[src/rtl/sqrt_seq_if.sv]
// Operand/result handshake bundle for sqrt_seq: operand + side-band in, root + remainder + side-band out.
// The master drives operands and accepts results; the slave is the square-root engine.
interface sqrt_seq_if #(
  parameter int IN_W = 32,
  parameter int G_W  = 16
);
  logic                in_valid;
  logic                in_ready;
  logic [IN_W-1:0]     e;
  logic [G_W-1:0]      g0_in;
  logic [G_W-1:0]      g1_in;
  logic [1:0]          quad_in;
  logic                out_valid;
  logic                out_ready;
  logic [IN_W/2-1:0]   f;
  logic [IN_W/2:0]     rem;
  logic [G_W-1:0]      g0;
  logic [G_W-1:0]      g1;
  logic [1:0]          quad;

  modport master (
    output in_valid, e, g0_in, g1_in, quad_in, out_ready,
    input  in_ready, out_valid, f, rem, g0, g1, quad
  );

  modport slave (
    input  in_valid, e, g0_in, g1_in, quad_in, out_ready,
    output in_ready, out_valid, f, rem, g0, g1, quad
  );
endinterface

[src/rtl/sqrt_seq.sv]
// Sequential integer square root: restoring radix-2 digit recurrence, one root bit per cycle,
// with optional round-to-nearest and side-band samples carried alongside each operand.
module sqrt_seq #(
  parameter int IN_W  = 32,
  parameter int G_W   = 16,
  parameter int ROUND = 0
) (
  input  logic      clk,
  input  logic      rst,
  sqrt_seq_if.slave bus
);
  localparam int HW = IN_W / 2;
  localparam int RW = HW + 1;
  localparam int CW = $clog2(HW + 1);

  typedef enum logic [1:0] {IDLE, CALC, DONE} state_t;

  state_t           state_q, state_d;
  logic [CW-1:0]    cnt_q, cnt_d;
  logic [IN_W-1:0]  x_q, x_d;
  logic [HW-1:0]    root_q, root_d;
  logic [RW-1:0]    acc_q, acc_d;
  logic [HW-1:0]    f_q, f_d;
  logic [RW-1:0]    rem_q, rem_d;
  logic [G_W-1:0]   g0_q, g0_d, g1_q, g1_d;
  logic [1:0]       quad_q, quad_d;

  logic [RW+1:0]    shifted;
  logic [RW+1:0]    trial;
  logic             ge;
  logic [HW-1:0]    rootNext;
  logic [RW-1:0]    accNext;

  // One recurrence step: bring down two radicand bits, try subtracting 4*root+1.
  // The partial remainder never exceeds 2*root, so it fits in HW+1 bits.
  always_comb begin
    shifted  = {acc_q, x_q[IN_W-1 -: 2]};
    trial    = {1'b0, root_q, 2'b01};
    ge       = (shifted >= trial);
    rootNext = {root_q[HW-2:0], ge};
    accNext  = ge ? RW'(shifted - trial) : RW'(shifted);
  end

  always_ff @(posedge clk) begin
    if (rst) begin
      state_q <= IDLE;
      cnt_q   <= '0;
      x_q     <= '0;
      root_q  <= '0;
      acc_q   <= '0;
      f_q     <= '0;
      rem_q   <= '0;
      g0_q    <= '0;
      g1_q    <= '0;
      quad_q  <= '0;
    end else begin
      state_q <= state_d;
      cnt_q   <= cnt_d;
      x_q     <= x_d;
      root_q  <= root_d;
      acc_q   <= acc_d;
      f_q     <= f_d;
      rem_q   <= rem_d;
      g0_q    <= g0_d;
      g1_q    <= g1_d;
      quad_q  <= quad_d;
    end
  end

  always_comb begin
    state_d = state_q;
    cnt_d   = cnt_q;
    x_d     = x_q;
    root_d  = root_q;
    acc_d   = acc_q;
    f_d     = f_q;
    rem_d   = rem_q;
    g0_d    = g0_q;
    g1_d    = g1_q;
    quad_d  = quad_q;
    case (state_q)
      IDLE: begin
        if (bus.in_valid) begin
          x_d     = bus.e;
          root_d  = '0;
          acc_d   = '0;
          cnt_d   = CW'(HW);
          g0_d    = bus.g0_in;
          g1_d    = bus.g1_in;
          quad_d  = bus.quad_in;
          state_d = CALC;
        end
      end
      CALC: begin
        x_d    = {x_q[IN_W-3:0], 2'b00};
        root_d = rootNext;
        acc_d  = accNext;
        cnt_d  = cnt_q - CW'(1);
        if (cnt_q == CW'(1)) begin
          state_d = DONE;
          f_d     = rootNext;
          rem_d   = accNext;
          // rem > f means e is closer to (f+1)^2; an all-ones root cannot go higher.
          if ((ROUND != 0) && (accNext > {1'b0, rootNext}) && !(&rootNext))
            f_d = rootNext + HW'(1);
        end
      end
      DONE: begin
        if (bus.out_ready) state_d = IDLE;
      end
      default: state_d = IDLE;
    endcase
  end

  assign bus.in_ready  = (state_q == IDLE);
  assign bus.out_valid = (state_q == DONE);
  assign bus.f         = f_q;
  assign bus.rem       = rem_q;
  assign bus.g0        = g0_q;
  assign bus.g1        = g1_q;
  assign bus.quad      = quad_q;
endmodule

[src/flat_wrapper.sv]
// flat-port wrapper written by rule: the top's interface ports become plain ports
module sqrt_seq_flat 
#(
  parameter int IN_W  = 32,
  parameter int G_W   = 16,
  parameter int ROUND = 0
)
  (clk, rst, bus_in_valid, bus_e, bus_g0_in, bus_g1_in, bus_quad_in, bus_out_ready, bus_in_ready, bus_out_valid, bus_f, bus_rem, bus_g0, bus_g1, bus_quad);
  sqrt_seq_if #(.IN_W(IN_W), .G_W(G_W)) bus_i ();
  input  logic clk;
  input  logic rst;
  input wire logic [$bits(bus_i.in_valid)-1:0] bus_in_valid;
  input wire logic [$bits(bus_i.e)-1:0] bus_e;
  input wire logic [$bits(bus_i.g0_in)-1:0] bus_g0_in;
  input wire logic [$bits(bus_i.g1_in)-1:0] bus_g1_in;
  input wire logic [$bits(bus_i.quad_in)-1:0] bus_quad_in;
  input wire logic [$bits(bus_i.out_ready)-1:0] bus_out_ready;
  output wire logic [$bits(bus_i.in_ready)-1:0] bus_in_ready;
  output wire logic [$bits(bus_i.out_valid)-1:0] bus_out_valid;
  output wire logic [$bits(bus_i.f)-1:0] bus_f;
  output wire logic [$bits(bus_i.rem)-1:0] bus_rem;
  output wire logic [$bits(bus_i.g0)-1:0] bus_g0;
  output wire logic [$bits(bus_i.g1)-1:0] bus_g1;
  output wire logic [$bits(bus_i.quad)-1:0] bus_quad;
  assign bus_i.in_valid = bus_in_valid;
  assign bus_i.e = bus_e;
  assign bus_i.g0_in = bus_g0_in;
  assign bus_i.g1_in = bus_g1_in;
  assign bus_i.quad_in = bus_quad_in;
  assign bus_i.out_ready = bus_out_ready;
  assign bus_in_ready = bus_i.in_ready;
  assign bus_out_valid = bus_i.out_valid;
  assign bus_f = bus_i.f;
  assign bus_rem = bus_i.rem;
  assign bus_g0 = bus_i.g0;
  assign bus_g1 = bus_i.g1;
  assign bus_quad = bus_i.quad;
  sqrt_seq #(.IN_W(IN_W), .G_W(G_W), .ROUND(ROUND)) u_core (.clk(clk), .rst(rst), .bus(bus_i));
endmodule
[config.mk]
export PLATFORM = asap7
export DESIGN_NAME = sqrt_seq_flat
export DESIGN_NICKNAME = d
export VERILOG_FILES = /design/src/rtl/sqrt_seq_if.sv /design/src/rtl/sqrt_seq.sv /design/src/flat_wrapper.sv
export SDC_FILE = /design/constraint.sdc
export NUM_CORES = 1
export LEC_CHECK = 0
export CAP_MARGIN = 20
export CORE_ASPECT_RATIO = 1.25
export CORE_MARGIN = 3
export CORE_UTILIZATION = 30
export CORNER = TC
export DETAILED_ROUTE_END_ITERATION = 8
export DONT_BUFFER_PORTS = 1
export GPL_TIMING_DRIVEN = 0
export PLACE_DENSITY_LB_ADDON = 0.1
export REMOVE_ABC_BUFFERS = 1
export SYNTH_ARGS = -nofsm -noshare
export SYNTH_HDL_FRONTEND = slang
export SYNTH_SLANG_ARGS = --single-unit
export TNS_END_PERCENT = 100
[constraint.sdc]
# times in ps, capacitances in fF
create_clock -name clk -period 927 [get_ports clk]
set_input_delay 185.4 -clock clk [delete_from_list [all_inputs] [get_ports clk]]
set_output_delay 185.4 -clock clk [all_outputs]
set_load 0.5 [all_outputs]
==> impl_summary.md, run 1 <==
Run status
The flow ran to the end, and the final reports show no timing, DRC or antenna violations.

Power and ir drop
The switching fraction of total power is 36.8%. The clock power share is between 20% and 30%. The switching power is 338 uW. IR analysis of the VDD net gives a maximum drop of 0.00387 V. Sequential cells burn 25.4% of the power.

The total power per unit cell area is roughly 7900 mW/mm^2. For this design the static power due to leakage is around 100 nW. The design internal power is 580 uW. Combinational logic burns roughly half of the power.

Cells and area
The number of antenna cells inserted is 0. The layout cell share with drive strength beyond 1 is 34.8%. The layout-stage area growth over the synthesis result is 8.00%. For this run, the share of the core covered by cells in the final layout is 33.1%. The net count of the finished layout is between 800 and 900.

Floorplanning
In this run the count of I/O pins placed on the die edge is between 100 and 150. The core region area is 350 um^2. The initial core utilization is 30.6%.

The row count is 77. The die area is roughly 620 um^2. The y dimension of the die is 27.1 um.

From left edge to right edge, the die measures approximately 23 um.

Clock tree
The CTS clock-pin slew for the worst setup and hold paths is roughly 17 ps. The clock network latency to the later pin of the worst-skew pair is 86 ps. The clock sink total is 139. The number of clock buffers inserted by TritonCTS is 17. The CTS tree is done. In this run the clock root is driven by a BUFx4_ASAP7_75t_R. The clock tree buffer depth is 2.

The number of H-tree levels is 4. The number of cells upsized or downsized after cts is 0. In this run, post-CTS hold repair placed 0 buffers. The post-CTS setup repair buffer count is 0.

Route
The detailed router placed around 7,200 vias in this run. Detailed routing placed a total of between 1000 and 1500 um of wire on M3. After detailed routing, the average wire length per cell comes to 2.93 um. The pre-antenna-repair detailed-routing pass consisted of 4 iterations. For this run, design rule violations remaining after detail routing come to 0.

In the routed layout, each cell is associated on average with a via count of roughly 7.5. The detailed-route wire length is approximately 2800 um. The count of nets left with antenna violations once routing finished came out at 0. The wire length the detailed router placed on M2 is 1020 um. Detailed routing placed a total of 407 um of wire on M4. The first routing iteration left 207 violations.

Timing
The final period demand of the worst path is 560 ps. The transition time at the pin with the least slew margin is 271 ps. In the finished design, the share of the clock period the worst path needs comes to 60.4%.

The number of slew-limit violations in the final report is 0. Setup total negative slack on the finished layout was measured at 0 ps. Setup repair after global routing left no endpoint under its margin. The timing-limited maximum frequency is 1790 MHz. Headroom to the max-slew limit came out at 15.3%.

The worst clock skew on the final layout is 5.43 ps. The total of endpoints with negative setup slack in the final report is 0. The minimum hold slack is 57.2 ps. Once routing completed, OpenROAD measured the worst setup slack at 367 ps. The number of failing hold endpoints at the final stage is 0.

Critical path
The required time of the worst setup path is 1005 ps. The top fanout value on the critical path is 13. STA classifies the critical path startpoint as a register. The data arrival time of the worst path is 638 ps.

The kind of capture point of the worst setup path is a register. The critical path class is reg2reg.

Placement
Timing analysis after detailed placement gives a worst setup slack of 370 ps. Port buffering added 0 buffers. The congestion estimate from routability-driven global placement came to 0.544. The wire-length estimate of the detail-placed layout is between 2000 and 2500 um.

Synthesis
After synthesis the cells add up to 107 um^2. The commonest cells after synthesis are DFFHQNx1_ASAP7_75t_R, INVx1_ASAP7_75t_R, OA211x2_ASAP7_75t_R. For this run, the number of Yosys warnings is 1.

The leading register cell type out of synthesis is DFFHQNx1_ASAP7_75t_R. The largest area contributor in the netlist is DFFHQNx1_ASAP7_75t_R. The cell count after synthesis is 829.

By area the synthesized netlist is led by DFFHQNx1_ASAP7_75t_R, OA211x2_ASAP7_75t_R, AOI211x1_ASAP7_75t_R. In the synthesized netlist the async set-or-reset flop fraction comes to 0%. By instance count, the leading cell after synthesis is DFFHQNx1_ASAP7_75t_R. The number of different library cells used by synthesis comes to 40. The number of synthesized register bits is approximately 140. Sequential cells were found to cover 37.8% of the synthesized design area. The area share of the largest cell type after synthesis is 37.8%. The mean post-synth cell area is 0.129 um^2.

Hold path
The type of the tightest min-delay check is reg2reg.

GRT
The number of global-route vias before repair is 6,798. Entering global routing, the biggest net connects 58 pins. The aggregate global-route resource usage is 5.41%. The leftover overflow at the end of global routing is 0. The wire length of the first global-routing pass is 4150 um.

Run
The number of max-capacitance violations reported is 0.
## registers in the layout, indices dropped and copies added (netlist names)
name and cells:
u_core.bus.g0 16, u_core.x_q 32, u_core.bus.rem 17, u_core.root_q 16, u_core.bus.g1 16, u_core.bus.f 16, u_core.bus.quad 2, u_core.cnt_q 5
u_core.acc_q 17, u_core.state_q 2
## worst max-delay path, cell delays in order (launching register included)
cell                  delay (ps)
DFFHQNx1_ASAP7_75t_R          73
NAND2x1_ASAP7_75t_R           30
INVx1_ASAP7_75t_R             16
FAx1_ASAP7_75t_R              30
INVx1_ASAP7_75t_R             18
MAJx2_ASAP7_75t_R             33
AO221x1_ASAP7_75t_R           31
NAND2x1_ASAP7_75t_R           25
AO21x1_ASAP7_75t_R            48
AOI211x1_ASAP7_75t_R         103
OR4x1_ASAP7_75t_R             80
XNOR2x1_ASAP7_75t_R           28
AO32x1_ASAP7_75t_R            32
## per-layer routing
metal	track usage [%]	vias up	part of all wire (%)
M7	0	-	0
M6	0	0	0
M5	2.14	2	5.1
M4	4.41	105	14
M3	10.1	360	44
M2	10.1	3946	36
M1	-	2812	-
## cell usage in the layout (no fill, tap or decap), drive strengths merged, types with 6 or more instances in the layout
cell	synthesis	layout
AND2	45	45
AND3	23	23
AND4	15	15
AND5	6	6
AO21	32	32
AO32	27	27
AOI21	11	11
AOI211	34	34
BUF	60	37
DFFHQN	139	139
INV	123	128
MAJ	13	13
NAND2	49	49
NOR2	11	11
OA21	11	11
OA211	91	91
OAI21	9	9
OR2	36	36
OR3	39	39
XNOR2	30	30
## per-stage QoR
step                power (mW)  cells  instance area, um^2
detailed placement       0.706    933                  109
finish                   0.918    965                  116
global route             0.953    965                  116
floorplan                0.641    769                  103
global placement         0.703    923                  107
CTS                      0.925    965                  116
## cell families after synthesis
| group | Yosys count | synth area share (%) |
|---|---|---|
| adder cells (fa/ha/maj) | 14 | 1.78 |
| AO/OA/AOI/OAI | 231 | 26.8 |
| flip-flops | 139 | 37.8 |
| XOR/XNOR | 32 | 4.80 |
| AND/OR/NAND/NOR | 230 | 19.5 |
| buffers and inverters | 183 | 9.33 |
## area by class of cell
type | count | area [um^2]
fill | 1630 | 234
tap | 154 | 4.49
clock buffer | 27 | 6.08
timing repair buffer | 10 | 1.98
inverter | 123 | 5.48
clock inverter | 5 | 0.569
sequential | 139 | 40.5
multi-input combinational | 507 | 56.8
## power by group through the flow
| stage | sequential [mW] | combinational (mW) | clock, mW |
|---|---|---|---|
| floorplan | 0.236 | 0.405 | 0 |
| global placement | 0.239 | 0.464 | 0 |
| detailed placement | 0.239 | 0.467 | 0 |
| CTS | 0.233 | 0.468 | 0.223 |
| global route | 0.235 | 0.489 | 0.229 |
| finish | 0.233 | 0.465 | 0.220 |
## final timing paths
check / start / endpoint / slack, ps / depth (start not counted)
max: u_core.x_q[31] / u_core.acc_q[14] / 367 / 12
min: u_core.x_q[21] / u_core.x_q[21] / 57 / 1
max reg2reg: u_core.x_q[31] / u_core.acc_q[14] / 367 / 12
min reg2reg: u_core.x_q[21] / u_core.x_q[21] / 57 / 1
Note: power is estimated with default switching activity, not from simulation.
==> run 2: changes to the inputs <==
clock period = 540 ps   (was 927 ps; I/O delays follow)
==> impl_summary.md, run 2 (synthesis results as in run 1) <==
Cells and area
At the end of the flow, the number of nets in the layout was about 870. The register bank with the most flops is u_core.x_q. The register with the most flip-flops in the layout has 32 of them.

The leading cell type in the layout, fill and taps excluded is DFFHQNx1_ASAP7_75t_R. The layout cell share with drive strength beyond 1 is 35.0%. Leaving out fill and tap cells, the most frequent cells in the layout are DFFHQNx1_ASAP7_75t_R, INVx1_ASAP7_75t_R, OA211x2_ASAP7_75t_R, NAND2x1_ASAP7_75t_R, AND2x2_ASAP7_75t_R. The filler cell count in the final layout is ~1,600.

The number of antenna cells inserted is 0. The layout-stage area growth over the synthesis result is 8.25%.

Timing
On the final layout, the worst hold slack is 20.2 ps. The number of slew-limit violations in the final report is 0. Setup repair after global routing left no endpoint under its margin.

The number of failing hold endpoints at the final stage was 0. The worst clock skew on the final layout is 5.56 ps. At the pin with the least slew margin, the transition time is about 270 ps. The total of endpoints with negative setup slack in the final report is 0. The smallest clock period supported by the final layout is computed as 505 ps. Based on the critical path, the design can be clocked at up to 1980 MHz. The final worst-path cycle share is 93.5%.

The headroom to the max-slew limit is 15.7%.

Clock tree
The clock network latency to the later pin of the worst-skew pair is 87 ps. TritonCTS built the clock tree. After clock tree synthesis, the clock-pin slew on the worst setup and hold paths is 16 ps. Once the clock tree was built, the resizer swapped 0 gates to a different size. The clock tree buffer depth is 2.

The cell sitting at the root of the clock tree is a BUFx4_ASAP7_75t_R. The clock sink total is 139. The number of clock buffers inserted by TritonCTS is 17. CTS built an H-tree with a depth of 4.

GRT
The number of global-route vias before repair is 6,808. The first global-routing pass estimated 4150 um of wire. The largest net degree at the start of global routing is a little under 60.

The aggregate global-route resource usage is 5.41%. The leftover overflow at the end of global routing is 0.

Critical path
The kind of capture point of the worst setup path is a register. The top fanout value on the critical path is 18. Data on the critical path is required at its endpoint by 618 ps.

The worst setup path is launched from a register. The data arrival time of the worst path is 583 ps. The critical path in this run is classified as reg2reg.

Power and ir drop
The maximum vdd ir drop is 0.00490 V. Of the total power, the share spent switching nets is a little over a third. The clock power share is 23.6%. The static leakage is 102 nW. The internal portion of the total power is 1.02 mW.

The total power per unit cell area is between 10,000 and 15,000 mW/mm^2. The switching power is 585 uW. Per report_power, the combinational group accounts for 51.4% of the total. The share of total power dissipated in sequential elements is 25.0%. The design draws 1.60 mW.

Floorplanning
Once the floorplan was initialized, standard cells occupied 30.6% of the core. The initialized floorplan defines 77 standard-cell rows. The floorplan step defined a die boundary enclosing 622 um^2. The core region area is approximately 350 um^2. The x dimension of the die is approximately 23 um.

The number of placed I/O pins is 139. The y dimension of the die is 27.1 um.

Placement
At the end of routability-driven placement, the weighted congestion stood at about 0.54. The post-DP HPWL is 2040 um. In this run the tool buffered the top-level ports with 0 buffer cells.

Run status
The flow ran to the end, and the final reports show no timing, DRC or antenna violations.

Route
After detailed routing, the number of remaining DRC violations is 0. Wire segments on M3 add up to ~1300 um in the final route. The routed length on M4 is 407 um. The pre-antenna-repair detailed-routing pass consisted of 4 iterations. The via count is ~7,000. After the first detailed-routing iteration, the DRC count stood at 197. The detailed-route vias per instance is between 7 and 8. The number of nets still failing antenna checks after routing is 0.

The detailed-route wire length is between 2000 and 3000 um. The routed length per placed instance is 2.92 um. The wire length the detailed router placed on M2 is 1020 um.

Run
The tool flagged a number of max-cap violations equal to 0.

Hold path
The type of the tightest min-delay check is in2reg.
==> run 2: changes by cell type in the layout (fill, tap and decap cells not counted) <==
cell               change
BUFx3_ASAP7_75t_R      +3
==> run 2: cell type report <==
type | instances | area (um^2) | area share [%]
clock buffers | 27 | 6.08 | 5.23
clock inverters | 5 | 0.569 | 0.490
inverters | 123 | 5.48 | 4.72
multi-input cells | 507 | 56.8 | 48.9
flip-flops and latches | 139 | 40.5 | 34.9
well taps | 154 | 4.49 | 3.87
repair buffers | 13 | 2.25 | 1.93
==> run 2: what timing repair did <==
item,in CTS,in global routing
hold buffers,0,0
endpoints found under the hold margin,0,0
endpoints found under the setup margin,2,0
setup buffers,3,0
==> run 2: power by group through the flow <==
stage | registers, mW | clock network, mW | logic [mW]
final | 0.400 | 0.378 | 0.824
after global routing | 0.403 | 0.394 | 0.867
after CTS | 0.401 | 0.384 | 0.831
after detailed placement | 0.403 | 0 | 0.715
after global placement | 0.423 | 0 | 0.905
after floorplan | 0.405 | 0 | 0.695
==> run 2: path summary, 6_finish.rpt <==
check	from	end	slack [ps]	cells after the start
setup reg to reg	u_core.x_q[31]	u_core.acc_q[4]	35	12
hold reg to reg	u_core.x_q[21]	u_core.x_q[21]	57	1
hold / removal	rst	u_core.x_q[23]	20	1
setup / recovery	u_core.x_q[31]	u_core.acc_q[4]	35	12
==> run 2: per-stage QoR <==
stage	setup WS (ps)	utilization, %	area, um^2	setup TNS [ps]	cells
4_1_cts	32.9	33.2	116	0	968
5_1_grt	13.8	33.2	116	0	968
3_3_place_gp	-23.5	30.6	107	-357	923
2_1_floorplan	60.1	-	103	0	769
6_report	35.2	33.2	116	0	968
3_5_place_dp	-17.3	31.2	109	-27.5	933
==> run 2: worst max-delay path, cell delays in order, from the launching register on <==
cell and delay [ps]:
DFFHQNx1_ASAP7_75t_R 73, NAND2x1_ASAP7_75t_R 30, INVx1_ASAP7_75t_R 16, FAx1_ASAP7_75t_R 30, INVx1_ASAP7_75t_R 18, MAJx2_ASAP7_75t_R 33, AO221x1_ASAP7_75t_R 31, NAND2x1_ASAP7_75t_R 26
AO21x1_ASAP7_75t_R 49, AO211x2_ASAP7_75t_R 81, AND2x2_ASAP7_75t_R 37, XNOR2x2_ASAP7_75t_R 36, AO32x1_ASAP7_75t_R 30
==> run 2: metal layers <==
| metal | track usage [%] | share of wire, % |
|---|---|---|
| M5 | 2.10 | 5.0 |
| M4 | 4.42 | 14 |
| M2 | 10.1 | 36 |
| M6 | 0 | 0 |
| M3 | 10.1 | 44 |
| M7 | 0 | 0 |
==> run 3: changes to the inputs <==
PLACE_DENSITY_LB_ADDON = not set   (was 0.1)
==> impl_summary.md, run 3 (synthesis results as in run 1) <==
Timing
The final worst-path cycle share is 93.0%. Between clock sinks in the finished design, the worst skew comes to 7.76 ps. In the post-route analysis, the smallest setup slack over all paths is 37.7 ps. The number of failing hold endpoints at the final stage came to 0.

After routing, the total negative slack on setup checks comes to 0 ps. The headroom to the max-slew limit is 19.0%. The total of endpoints with negative setup slack in the final report is 0. The transition time at the pin with the least slew margin is 259 ps. The number of slew-limit violations in the final report is 0. The final period demand of the worst path is around 500 ps. Setup repair after global routing left no endpoint under its margin. Based on the critical path, the design can be clocked at up to 1990 MHz.

Cells and area
The filler cell count in the final layout is roughly 1,600. For this run, the post-layout net count is 872. More flip-flops sit in one register than any other, and that register is u_core.x_q. The layout cell share with drive strength beyond 1 is 34.9%. The leading cell type in the layout, fill and taps excluded is DFFHQNx1_ASAP7_75t_R.

The register with the most flip-flops in the layout has 32 of them. The number of antenna cells inserted is 0. The top cell types in the final layout, fill and taps aside, are DFFHQNx1_ASAP7_75t_R, INVx1_ASAP7_75t_R, OA211x2_ASAP7_75t_R, NAND2x1_ASAP7_75t_R, AND2x2_ASAP7_75t_R. Compared with the post-synthesis result, the final layout area differs by 6.68%.

Critical path
The slowest cell on the critical path is AO211x2_ASAP7_75t_R. The critical path contains buffers and inverters numbering 2 combined. STA puts the critical path data arrival time at about 580 ps. STA puts the critical path data required time at 619 ps. The top fanout value on the critical path is 18. The kind of capture point of the worst setup path is a register.

On the worst path, the slowest cell contributes a delay of about 77 ps. Traced cell by cell, the critical path runs through NAND2x1, INVx1, FAx1, INVx1, MAJx2, AO221x1, NAND2x1, AO21x1, AO211x2, AND2x2, XNOR2x2, AO32x1. By startpoint and endpoint, the worst setup path is classified as reg2reg. The gate family responsible for the most delay along the worst path is compound AO/OA/AOI/OAI gates. The startpoint type of the worst setup path is a register.

Route
The detailed-routing iteration count for the pre-antenna-repair pass is 4. Wires add up to 2670 um. The number of remaining DRC errors is 0. After the first detailed-routing iteration, the DRC count stood at 144. After detailed routing, the average wire length per cell comes to 2.76 um. The routed design uses 1260 um of M3 wire. After detailed routing, the M4 layer carries about 360 um of wire.

The via count is 7,276. The number of nets still failing antenna checks after routing is 0. The wire length the detailed router placed on M2 is 938 um. The detailed-route vias per instance is 7.52.

Placement
The count of buffers added on input and output ports is 0. Before CTS, the worst setup slack after placement is -12.1 ps. The congestion estimate from routability-driven global placement came to 0.547. Detailed placement ended at an HPWL of 1930 um.

Floorplanning
The x dimension of the die is 22.9 um. The core region area is 350 um^2. The die is 27.1 um tall.

The row count is 77. approximately 140 I/O pins were placed. The die area is 622 um^2. For this configuration, the core starts out at a cell density of 30.6%.

GRT
Entering global routing, the biggest net connects 58 pins. The first global-routing pass estimated 3960 um of wire. The number of global-route vias before repair was 6,734. Global routing used roughly 5.1% of the available tracks.

The leftover overflow at the end of global routing is 0.

Power and ir drop
Across the VDD grid, the largest voltage drop is 0.00343 V. For this design the ratio of total power to cell area is 13,300 mW/mm^2. The overall power after layout is 1.52 mW.

The static leakage is 99.0 nW.

Clock tree
Post-CTS timing repair inserted 3 buffers for setup. Clock-pin slew was measured on the worst setup and hold paths at 15 ps. The number of H-tree levels is 4. TritonCTS built the clock tree. Clock latency on the worst-skew pair, taken at its later pin, is just under 90 ps. In this run the clock root is driven by a BUFx4_ASAP7_75t_R.

Buffers inserted during clock tree synthesis total 17. The clock tree buffer depth is 2. The hold-fix buffer count after cts is 0. The tree built by TritonCTS fans out to approximately 140 sinks. The number of gates resized after CTS was 0.

Run status
The flow ran to the end, and the final reports show no timing, DRC or antenna violations.

Run
The number of max-capacitance violations reported is 0.

Hold path
The path class of the tightest hold or removal check is in2reg.
## run 3: cell count changes in the layout (fill, tap and decap cells not counted), sizes merged
cell / change
BUF: -4
INV: +3
## run 3: metal layers
layer  up-vias  global-route usage, %  share of wire, %
M1        2817                      -                 -
M2        3975                   9.79                35
M3         395                   9.88                47
M4          89                   3.65                14
M5           0                   1.84               4.3
M6           0                      0                 0
M7           -                      0                 0
## run 3: area by class of cell
| cell class | count | area [um^2] | share of cell area [%] |
|---|---|---|---|
| clock buffer | 23 | 4.29 | 3.74 |
| sequential | 139 | 40.5 | 35.4 |
| timing repair buffer | 13 | 2.25 | 1.96 |
| inverter | 123 | 5.48 | 4.79 |
| multi-input combinational | 507 | 56.8 | 49.6 |
| tap | 154 | 4.49 | 3.92 |
| clock inverter | 8 | 0.685 | 0.599 |
## run 3: through the flow
step / hold slack, ps / cell area, um^2 / util, % / instances
floorplan: 54.8 / 103 / - / 769
global placement: 57.0 / 107 / 30.6 / 923
detailed placement: 56.9 / 109 / 31.2 / 933
CTS: 19.4 / 114 / 32.7 / 967
global route: 11.8 / 114 / 32.7 / 967
finish: 17.4 / 114 / 32.7 / 967
## run 3: worst register-to-register path: cells and delay by family (launching register included)
family / cells / stage delay (ps)
compound gates: 4 / 190
buf+inv: 2 / 34
fa+ha+maj: 2 / 63
flops: 1 / 72
simple gates: 3 / 98
xor+xnor: 1 / 36
## run 3: worst paths after layout
| check | startpoint | endpoint | slack, ps | depth (start not counted) |
|---|---|---|---|---|
| max | u_core.x_q[31] | u_core.acc_q[4] | 38 | 12 |
| min | rst | u_core.x_q[25] | 17 | 1 |
| max reg2reg | u_core.x_q[31] | u_core.acc_q[4] | 38 | 12 |
| min reg2reg | u_core.x_q[7] | u_core.x_q[7] | 57 | 1 |
## run 3: power by group
part           switching [mW]  internal, mW
Combinational           0.412         0.408
Clock                   0.129         0.168
Sequential             0.0343         0.366
